### config.mk
export PLATFORM = asap7
export DESIGN_NAME = apb_cmplr_regbank
export DESIGN_NICKNAME = d
export VERILOG_FILES = /design/src/rtl/apb_cmplr_regbank.sv
export SDC_FILE = /design/constraint.sdc
export NUM_CORES = 1
export LEC_CHECK = 0
export ABC_AREA = 0
export BUFFER_PORTS_ARGS = -buffer_cell BUFx4_ASAP7_75t_R
export CAP_MARGIN = 20
export CORE_MARGIN = 1.2
export CORE_UTILIZATION = 60
export CORNER = BC
export DETAILED_ROUTE_END_ITERATION = 10
export GPL_TIMING_DRIVEN = 0
export PLACE_DENSITY = 0.79
export SYNTH_ARGS = -nofsm -noshare
export SYNTH_HDL_FRONTEND = slang
export SYNTH_SLANG_ARGS = --single-unit
### constraint.sdc
# times in ps, capacitances in fF
create_clock -name clk -period 2670 [get_ports clk]
set_input_delay 133.5 -clock clk [delete_from_list [all_inputs] [get_ports clk]]
set_output_delay 133.5 -clock clk [all_outputs]
set_load 5 [all_outputs]
### src/rtl/apb_cmplr_regbank.sv
`timescale 1ns/1ps
// APB4 completer holding a small register bank: register 0 is a read-only ID,
// the others are byte-strobed read/write. Wait states and error decode are configurable.
module apb_cmplr_regbank #(
    parameter int          ADDR_WIDTH  = 8,
    parameter int          DATA_WIDTH  = 32,
    parameter int          NUM_REGS    = 16,
    parameter int          WAIT_STATES = 0,
    parameter logic [31:0] ID_VALUE    = 32'hDA7A_0001
) (
    input  logic                    clk,
    input  logic                    reset,
    input  logic                    psel,
    input  logic                    penable,
    input  logic                    pwrite,
    input  logic [ADDR_WIDTH-1:0]   paddr,
    input  logic [DATA_WIDTH-1:0]   pwdata,
    input  logic [DATA_WIDTH/8-1:0] pstrb,
    output logic                    pready,
    output logic [DATA_WIDTH-1:0]   prdata,
    output logic                    pslverr
);
    localparam int              IDX_W      = ADDR_WIDTH - 2;
    localparam int              SEL_W      = $clog2(NUM_REGS);
    localparam int              STRB_W     = DATA_WIDTH / 8;
    localparam logic [IDX_W:0]  NUM_REGS_V = NUM_REGS[IDX_W:0];
    localparam logic [3:0]      WS_V       = WAIT_STATES[3:0];

    if (DATA_WIDTH != 32) begin : g_chk_data_width
        $error("apb_cmplr_regbank: DATA_WIDTH must be 32");
    end
    if ((NUM_REGS < 2) || (NUM_REGS > (1 << IDX_W))) begin : g_chk_num_regs
        $error("apb_cmplr_regbank: NUM_REGS out of range");
    end
    if ((WAIT_STATES < 0) || (WAIT_STATES > 15)) begin : g_chk_wait_states
        $error("apb_cmplr_regbank: WAIT_STATES out of range");
    end

    typedef enum logic [1:0] {S_IDLE, S_SETUP_SEEN, S_WAIT, S_DONE} state_t;

    state_t                  r_state;
    state_t                  w_next_state;
    logic [3:0]              r_cnt;
    logic [3:0]              w_next_cnt;
    logic                    r_write;
    logic                    r_err;
    logic [IDX_W-1:0]        r_idx;
    logic [DATA_WIDTH-1:0]   r_wdata;
    logic [STRB_W-1:0]       r_strb;
    logic [DATA_WIDTH-1:0]   r_regs [NUM_REGS];
    logic                    r_pready;
    logic                    r_pslverr;
    logic [DATA_WIDTH-1:0]   r_prdata;

    logic                    w_setup;
    logic                    w_take;
    logic [IDX_W-1:0]        w_idx;
    logic                    w_err_in;
    logic [IDX_W-1:0]        w_eff_idx;
    logic                    w_eff_write;
    logic                    w_eff_err;
    logic [DATA_WIDTH-1:0]   w_rd_word;
    logic                    w_done_next;
    logic                    w_commit;
    logic                    w_unused_addr_lsb;

    assign w_setup           = psel & ~penable;
    assign w_take            = ((r_state == S_IDLE) || (r_state == S_DONE)) && w_setup;
    assign w_idx             = paddr[ADDR_WIDTH-1:2];
    assign w_err_in          = ({1'b0, w_idx} >= NUM_REGS_V) || (pwrite && (w_idx == {IDX_W{1'b0}}));
    assign w_done_next       = (w_next_state == S_DONE);
    assign w_commit          = (r_state == S_DONE) && psel && r_write && !r_err;
    assign w_unused_addr_lsb = &{1'b0, paddr[1:0]};

    assign pready  = r_pready;
    assign prdata  = r_prdata;
    assign pslverr = r_pslverr;

    // Next state and wait counter; DONE is the completion cycle itself.
    always_comb begin
        w_next_state = r_state;
        w_next_cnt   = r_cnt;
        case (r_state)
            S_IDLE, S_DONE: begin
                if (w_setup) begin
                    w_next_cnt   = WS_V;
                    w_next_state = (WS_V == 4'd0) ? S_DONE : S_SETUP_SEEN;
                end else begin
                    w_next_cnt   = 4'd0;
                    w_next_state = S_IDLE;
                end
            end
            S_SETUP_SEEN, S_WAIT: begin
                if (!psel) begin
                    w_next_cnt   = 4'd0;
                    w_next_state = S_IDLE;
                end else begin
                    w_next_cnt   = r_cnt - 4'd1;
                    w_next_state = (r_cnt == 4'd1) ? S_DONE : S_WAIT;
                end
            end
            default: begin
                w_next_cnt   = 4'd0;
                w_next_state = S_IDLE;
            end
        endcase
    end

    // With zero wait states the completion is decided in the setup cycle, before the latch.
    always_comb begin
        w_eff_idx   = r_idx;
        w_eff_write = r_write;
        w_eff_err   = r_err;
        if (w_take) begin
            w_eff_idx   = w_idx;
            w_eff_write = pwrite;
            w_eff_err   = w_err_in;
        end else begin
            w_eff_idx   = r_idx;
            w_eff_write = r_write;
            w_eff_err   = r_err;
        end
        if (w_eff_idx == {IDX_W{1'b0}}) begin
            w_rd_word = ID_VALUE;
        end else begin
            w_rd_word = r_regs[w_eff_idx[SEL_W-1:0]];
        end
    end

    // FSM state register and wait counter.
    always_ff @(posedge clk or posedge reset) begin
        if (reset) begin
            r_state <= S_IDLE;
            r_cnt   <= 4'd0;
        end else begin
            r_state <= w_next_state;
            r_cnt   <= w_next_cnt;
        end
    end

    // Setup-phase capture; access-phase changes on the bus are ignored.
    always_ff @(posedge clk or posedge reset) begin
        if (reset) begin
            r_write <= 1'b0;
            r_err   <= 1'b0;
            r_idx   <= {IDX_W{1'b0}};
            r_wdata <= {DATA_WIDTH{1'b0}};
            r_strb  <= {STRB_W{1'b0}};
        end else if (w_take) begin
            r_write <= pwrite;
            r_err   <= w_err_in;
            r_idx   <= w_idx;
            r_wdata <= pwdata;
            r_strb  <= pstrb;
        end
    end

    // Registered response, nonzero only in the completion cycle.
    always_ff @(posedge clk or posedge reset) begin
        if (reset) begin
            r_pready  <= 1'b0;
            r_pslverr <= 1'b0;
            r_prdata  <= {DATA_WIDTH{1'b0}};
        end else begin
            r_pready  <= w_done_next;
            r_pslverr <= w_done_next && w_eff_err;
            r_prdata  <= (w_done_next && !w_eff_write && !w_eff_err) ? w_rd_word : {DATA_WIDTH{1'b0}};
        end
    end

    // Register bank; writes commit at the edge that ends the completion cycle.
    always_ff @(posedge clk or posedge reset) begin
        if (reset) begin
            for (int i = 0; i < NUM_REGS; i++) begin
                r_regs[i] <= {DATA_WIDTH{1'b0}};
            end
        end else if (w_commit) begin
            for (int b = 0; b < STRB_W; b++) begin
                if (r_strb[b]) begin
                    r_regs[r_idx[SEL_W-1:0]][8*b +: 8] <= r_wdata[8*b +: 8];
                end
            end
        end
    end

endmodule

==> impl_metrics.tcl, run 1 <==
set metrics [dict create \
    outcome "completed" \
    reg2reg_to "prdata[8]" \
    vdd_drop_max_mv 1.65 \
    n_antenna_cell 0 \
    cts_tree "built" \
    min_path_type "reg -> reg" \
    post-route-min-period_ps 355 \
    p_clk_frac 0.229 \
    fmax_mhz 2810 \
    yosys.cell_types.count 35 \
    first_pass_iters 7 \
    syn_inst 2956 \
    ant_nets 0 \
    grt_pass1_wl_microns 19000 \
    grt_pass1_vias 29700 \
    gr-total-overflow 0 \
    internal_power_uw 629 \
    cap_violations 0 \
    routed_via_density 8.66 \
    multi_input_area_sq_um 196 \
    drc_errors 0 \
    top_layer_used "M7" \
    hold_depth 1 \
    cts_hold_buf 0 \
    yosysMostFrequentCell "DFFASRHQNx1" \
    ff2ff_path_depth 10 \
    dieArea_sq_um 883 \
    drive_above_1_share 0.227 \
    fin_util 0.687 \
    crit_arrival_ps 424 \
    drt-m2-wl_microns 3510 \
    clkTransAtPathRegs_ps 13 \
    report.final.setup_viol 0 \
    critical_path_depth 11 \
    crit_chain "BUFx4 > INVx1 > AND3x1 > BUFx3 > OA21x2 > INVx1 > AND2x2 > BUFx2 > OA211x2 > OR4x1 > AO32x1" \
    r2r_slack_ps 2317 \
    route.m4.wl_microns 2560 \
    crit_path_max_fanout 10 \
    die_w_microns 29.7 \
    hp-start "r_regs[307]" \
    wl_m3_microns 6550 \
    fill_cells 3647 \
    rsz0062_at_grt "false" \
    critPathSlowestCell "OA211x2" \
    synth_area_per_cell_sq_um 0.152 \
    worst_setup_path_start_kind "primary input" \
    wl_per_cell_microns 3.40 \
    synth_top_area_frac 0.504 \
    leakage_nw 294 \
    clk_latency_ps 83 \
    seq_power_share 0.308 \
    clock-sinks 595 \
    cts_buffer_depth 3 \
    rows 100 \
    async_flop_share 1.00 \
    max_stage_delay_ps 35 \
    period_share 0.133 \
    synth_area_leaders "DFFASRHQNx1, AOI21x1, AND3x1, NAND2x1, BUFx2" \
    grtUsageTotal 0.176 \
    hpwlAfterDp_microns 10000 \
    synth_flop_cell "DFFASRHQNx1" \
    nets 3722 \
    powerDensity_nw_per_um2 2170 \
    dr.first_iter.drc_count 1213 \
    syn_area_sq_um 448 \
    gp_congestion 0.678 \
    p_sw_frac 0.427 \
    ios 83 \
    hold_viol 0 \
    synth_top_area_cell "DFFASRHQNx1" \
    whs_endpoint "r_regs[307]" \
    core_area_sq_um 736 \
    switchingPower_uw 469 \
    cts_root_buf "BUFx8" \
    path_class "in -> reg" \
    via_count 34200 \
    io_buffers 79 \
    start_util 0.608 \
    cts_setup_buffers 0 \
    drt_wl_total_microns 13400 \
    ys_warn_count 1 \
    cp_num_buf_inv 5 \
    combinationalPowerShare 0.463 \
    dieHeight_microns 29.7 \
    relSlewSlack 0.543 \
    worst_slew_pin_slew_ps 146 \
    ys_seq_area_frac 0.504 \
    grt_max_degree 62 \
    ys_ff_latch 595 \
    cts.htree.levels 1 \
    required_ps 2738 \
    post_cts_resized 0 \
    cts_buffers 31 \
    critPathTopFamily "buffers and inverters" \
    r2r_start "r_state[0]" \
    slew_violations 0 \
    area_delta_synth_final_pct 13.0 \
    fin_hold_ws_ps 38.9 \
    regArea_sq_um 226 \
    skew_ps 11.7 \
    setup-tns-final_ps 0 \
    synth_commonest_cells "DFFASRHQNx1, AOI21x1, AND3x1, NAND2x1, BUFx2" \
    crit_path_end_kind "flop" \
    cpMostUsedCell "INVx1" \
]
==> kinds of logic after synthesis <==
logic type             Yosys count  synth area share
flip-flops                     595             0.504
buffers and inverters          406            0.0583
AO/OA/AOI/OAI                  906             0.231
XOR/XNOR                         4           0.00143
other                            1         0.0000977
AND/OR/NAND/NOR               1044             0.206
==> metal layers <==
| layer | up-vias | global-route usage |
|---|---|---|
| M7 | - | 0 |
| M4 | 447 | 0.0652 |
| M3 | 3876 | 0.362 |
| M2 | 18800 | 0.382 |
| M5 | 23 | 0.0600 |
| M1 | 11100 | - |
| M6 | 2 | 0.000755 |
==> power groups by stage <==
stage | clock network (mW) | logic [mW] | registers [mW]
final | 0.252 | 0.508 | 0.338
after detailed placement | 0 | 0.495 | 0.346
after CTS | 0.250 | 0.496 | 0.338
after global routing | 0.258 | 0.514 | 0.339
after floorplan | 0 | 0.376 | 0.368
after global placement | 0 | 0.488 | 0.378
==> layout by cell type (no fill, tap or decap), types with 6 or more instances in the layout <==
master,instances
AOI221x1,6
AO32x1,24
BUFx16f,39
INVx1,132
OR3x1,43
OA21x2,146
BUFx8,9
BUFx2,255
DFFASRHQNx1,595
OR4x1,22
NOR2x1,15
AO33x2,27
AND4x1,17
AO221x1,8
BUFx4,79
AO211x2,9
AND3x1,416
BUFx3,16
NAND2x1,391
AO21x1,110
AOI21x1,460
BUFx12,6
OR2x2,15
OA211x2,93
AND2x2,120
OAI21x1,8
TIEHIx1,595
==> registers in the layout (all words and copies together), names as in the netlist <==
signal / flops
r_regs: 512
prdata: 32
r_wdata: 32
r_idx: 6
r_cnt: 4
r_strb: 4
r_state: 2
pslverr: 1
r_err: 1
r_write: 1
==> final cells by class <==
class / instances / area share
timing repair buffer: 90 / 0.0229
clock inverter: 8 / 0.00173
inverter: 136 / 0.0119
tie: 595 / 0.0514
sequential: 595 / 0.446
tap: 251 / 0.0145
buffer: 270 / 0.0398
clock buffer: 48 / 0.0243
multi-input combinational: 1954 / 0.388
==> worst max path at each step <==
| stage | start | endpoint | slack (ps) |
|---|---|---|---|
| final | penable | prdata[8] | 2315 |
| after floorplan | reset | prdata[0] | 1389 |
| after global placement | reset | r_regs[211] | 1025 |
| after global routing | r_state[0] | prdata[8] | 2320 |
| after detailed placement | penable | prdata[8] | 2254 |
| after CTS | r_state[0] | prdata[8] | 2331 |
==> stage by stage <==
step           area, sq um  worst slack, ps  std cells  power, mW
6_report               506             2315       3947       1.10
5_1_grt                506             2320       3947       1.11
4_1_cts                506             2331       3947       1.08
3_5_place_dp           493             2254       3891      0.840
3_3_place_gp           489             1025       3880      0.867
2_1_floorplan          474             1389       3550      0.745
Power figures use the tool's default switching activity.
==> run 2: changes to the inputs <==
--- a/config.mk
+++ b/config.mk
@@ -9,7 +9,7 @@
 export BUFFER_PORTS_ARGS = -buffer_cell BUFx4_ASAP7_75t_R
 export CAP_MARGIN = 20
 export CORE_MARGIN = 1.2
-export CORE_UTILIZATION = 60
+export CORE_UTILIZATION = 57
 export CORNER = BC
 export DETAILED_ROUTE_END_ITERATION = 10
 export GPL_TIMING_DRIVEN = 0
==> constraint.sdc (replaced) <==
# times in ps, capacitances in fF
create_clock -name clk -period 290 [get_ports clk]
set_input_delay 14.5 -clock clk [delete_from_list [all_inputs] [get_ports clk]]
set_output_delay 14.5 -clock clk [all_outputs]
set_load 5 [all_outputs]
==> impl_metrics.tcl, run 2 (synthesis results as in run 1) <==
set metrics [dict create \
    outcome "finished with violations" \
    violations "max-slew violations, negative setup slack" \
    p_clk_frac 0.207 \
    path_class "reg -> reg" \
    nets 3956 \
    internal_power_mw 6.31 \
    dieArea_sq_um 926 \
    io_buffers 79 \
    grt_max_degree 143 \
    final_cell_mix "DFFASRHQNx1, TIEHIx1, AOI21x1, AND3x1, BUFx2" \
    crit_path_max_fanout 10 \
    ant_nets 0 \
    r2r_slack_ps -21 \
    drc_errors 0 \
    crit_arrival_ps 380 \
    design_area_sq_um 531 \
    leakage_nw 316 \
    combinationalPowerShare 0.509 \
    layout_setup_ws_ps -21.4 \
    cap_violations 0 \
    clock-sinks 595 \
    grt_pass1_vias 29600 \
    regArea_sq_um 226 \
    slew_violations 102 \
    rows 103 \
    cts_buffers 31 \
    wl_per_cell_microns 3.33 \
    fin_hold_ws_ps 1.56 \
    multi_input_area_sq_um 197 \
    clk_latency_ps 84 \
    report.final.setup_viol 45 \
    post-place-ws_ps -52.3 \
    largest-register "r_regs" \
    min_path_type "in -> reg" \
    first_pass_iters 5 \
    grt_pass1_wl_microns 19500 \
    place_area_sq_um 491 \
    cts_root_buf "BUFx8" \
    hpwlAfterDp_microns 9580 \
    core_area_sq_um 778 \
    drive_above_1_share 0.276 \
    n_antenna_cell 0 \
    largest_reg_flops 512 \
    gp_congestion 0.669 \
    post-route-min-period_ps 311 \
    powerDensity_nw_per_um2 20700 \
    fill_cells 4026 \
    rsz0062_at_grt "true" \
    die_w_microns 30.4 \
    switchingPower_mw 4.69 \
    via_count 35800 \
    vdd_drop_max_mv 11.2 \
    area_delta_synth_final_pct 18.6 \
    period_share 1.07 \
    routed_via_density 8.54 \
    seq_power_share 0.284 \
    ios 83 \
    drt_wl_total_microns 14000 \
    grtUsageTotal 0.174 \
    dieHeight_microns 30.4 \
    clkTransAtPathRegs_ps 18 \
    worst_slew_pin_slew_ps 447 \
    required_ps 359 \
    skew_ps 11.6 \
    p_sw_frac 0.427 \
    dr.first_iter.drc_count 1138 \
    crit_path_end_kind "flop" \
    relSlewSlack -0.396 \
    worst_setup_path_start_kind "flop" \
    gr-total-overflow 0 \
    fmax_mhz 3210 \
    cts.htree.levels 1 \
    hold_viol 0 \
    cts_tree "built" \
    start_util 0.576 \
    cts_buffer_depth 3 \
]
-- run 2: final cells by class --
class / count / area share
Clock inverter: 16 / 0.00294
Tap cell: 258 / 0.0142
Buffer: 269 / 0.0494
Multi-Input combinational cell: 1956 / 0.371
Tie cell: 595 / 0.0490
Timing Repair Buffer: 323 / 0.0552
Sequential cell: 595 / 0.424
Inverter: 136 / 0.0122
Clock buffer: 41 / 0.0210
-- run 2: worst paths after layout --
kind,start,to,depth (start not counted)
worst max-delay path,r_state[0],prdata[24],10
worst min-delay path,penable,r_state[0],6
worst max register to register,r_state[0],prdata[24],10
worst min register to register,r_regs[443],r_regs[443],1
max in group asynchronous,reset,r_strb[0],9
min in group asynchronous,reset,r_regs[204],6
-- run 2: critical path: stages, from the launching register on --
cell	delay (ps)
DFFASRHQNx1	53
XOR2x2	26
BUFx6f	15
OR4x1	31
OA21x2	21
BUFx6f	17
AND2x4	20
BUFx4f	22
OA211x2	29
OR3x1	20
AO32x1	30
-- run 2: through the flow --
step	util	std cells	setup TNS [ps]	power (mW)
floorplan	-	3550	0	6.66
global placement	0.629	3887	-30328	7.85
detailed placement	0.632	3891	-1147	7.81
CTS	0.676	4167	-91.0	10.6
global route	0.683	4189	-507	11.1
finish	0.683	4189	-472	11.0
-- run 2: what timing repair did --
| item | 4_1_cts | 5_1_grt |
|---|---|---|
| cloned | 3 | 3 |
| pin swaps | 19 | 30 |
| gates resized for setup | 162 | 64 |
| setup buffers | 13 | 16 |
| hold endpoints to repair | 255 | 0 |
| hold buffers | 204 | 0 |
| endpoints found under the setup margin | 32 | 37 |
-- run 2: power groups by stage --
stage | Combinational (mW) | Clock, mW | Sequential [mW]
final | 5.60 | 2.28 | 3.12
after global routing | 5.62 | 2.33 | 3.12
after CTS | 5.19 | 2.25 | 3.12
after detailed placement | 4.63 | 0 | 3.18
after global placement | 4.61 | 0 | 3.24
after floorplan | 3.46 | 0 | 3.20
-- run 2: layer usage --
| layer | track usage | wire length [microns] | part of all wire | vias up |
|---|---|---|---|---|
| M2 | 0.393 | 3730 | 0.27 | 19600 |
| M6 | 0.000464 | 64 | 0.0046 | 6 |
| M5 | 0.0371 | 465 | 0.033 | 69 |
| M3 | 0.350 | 6730 | 0.48 | 4047 |
| M7 | 0.000839 | 7 | 0.00050 | - |
| M4 | 0.0800 | 2960 | 0.21 | 539 |
| M1 | - | - | - | 11500 |
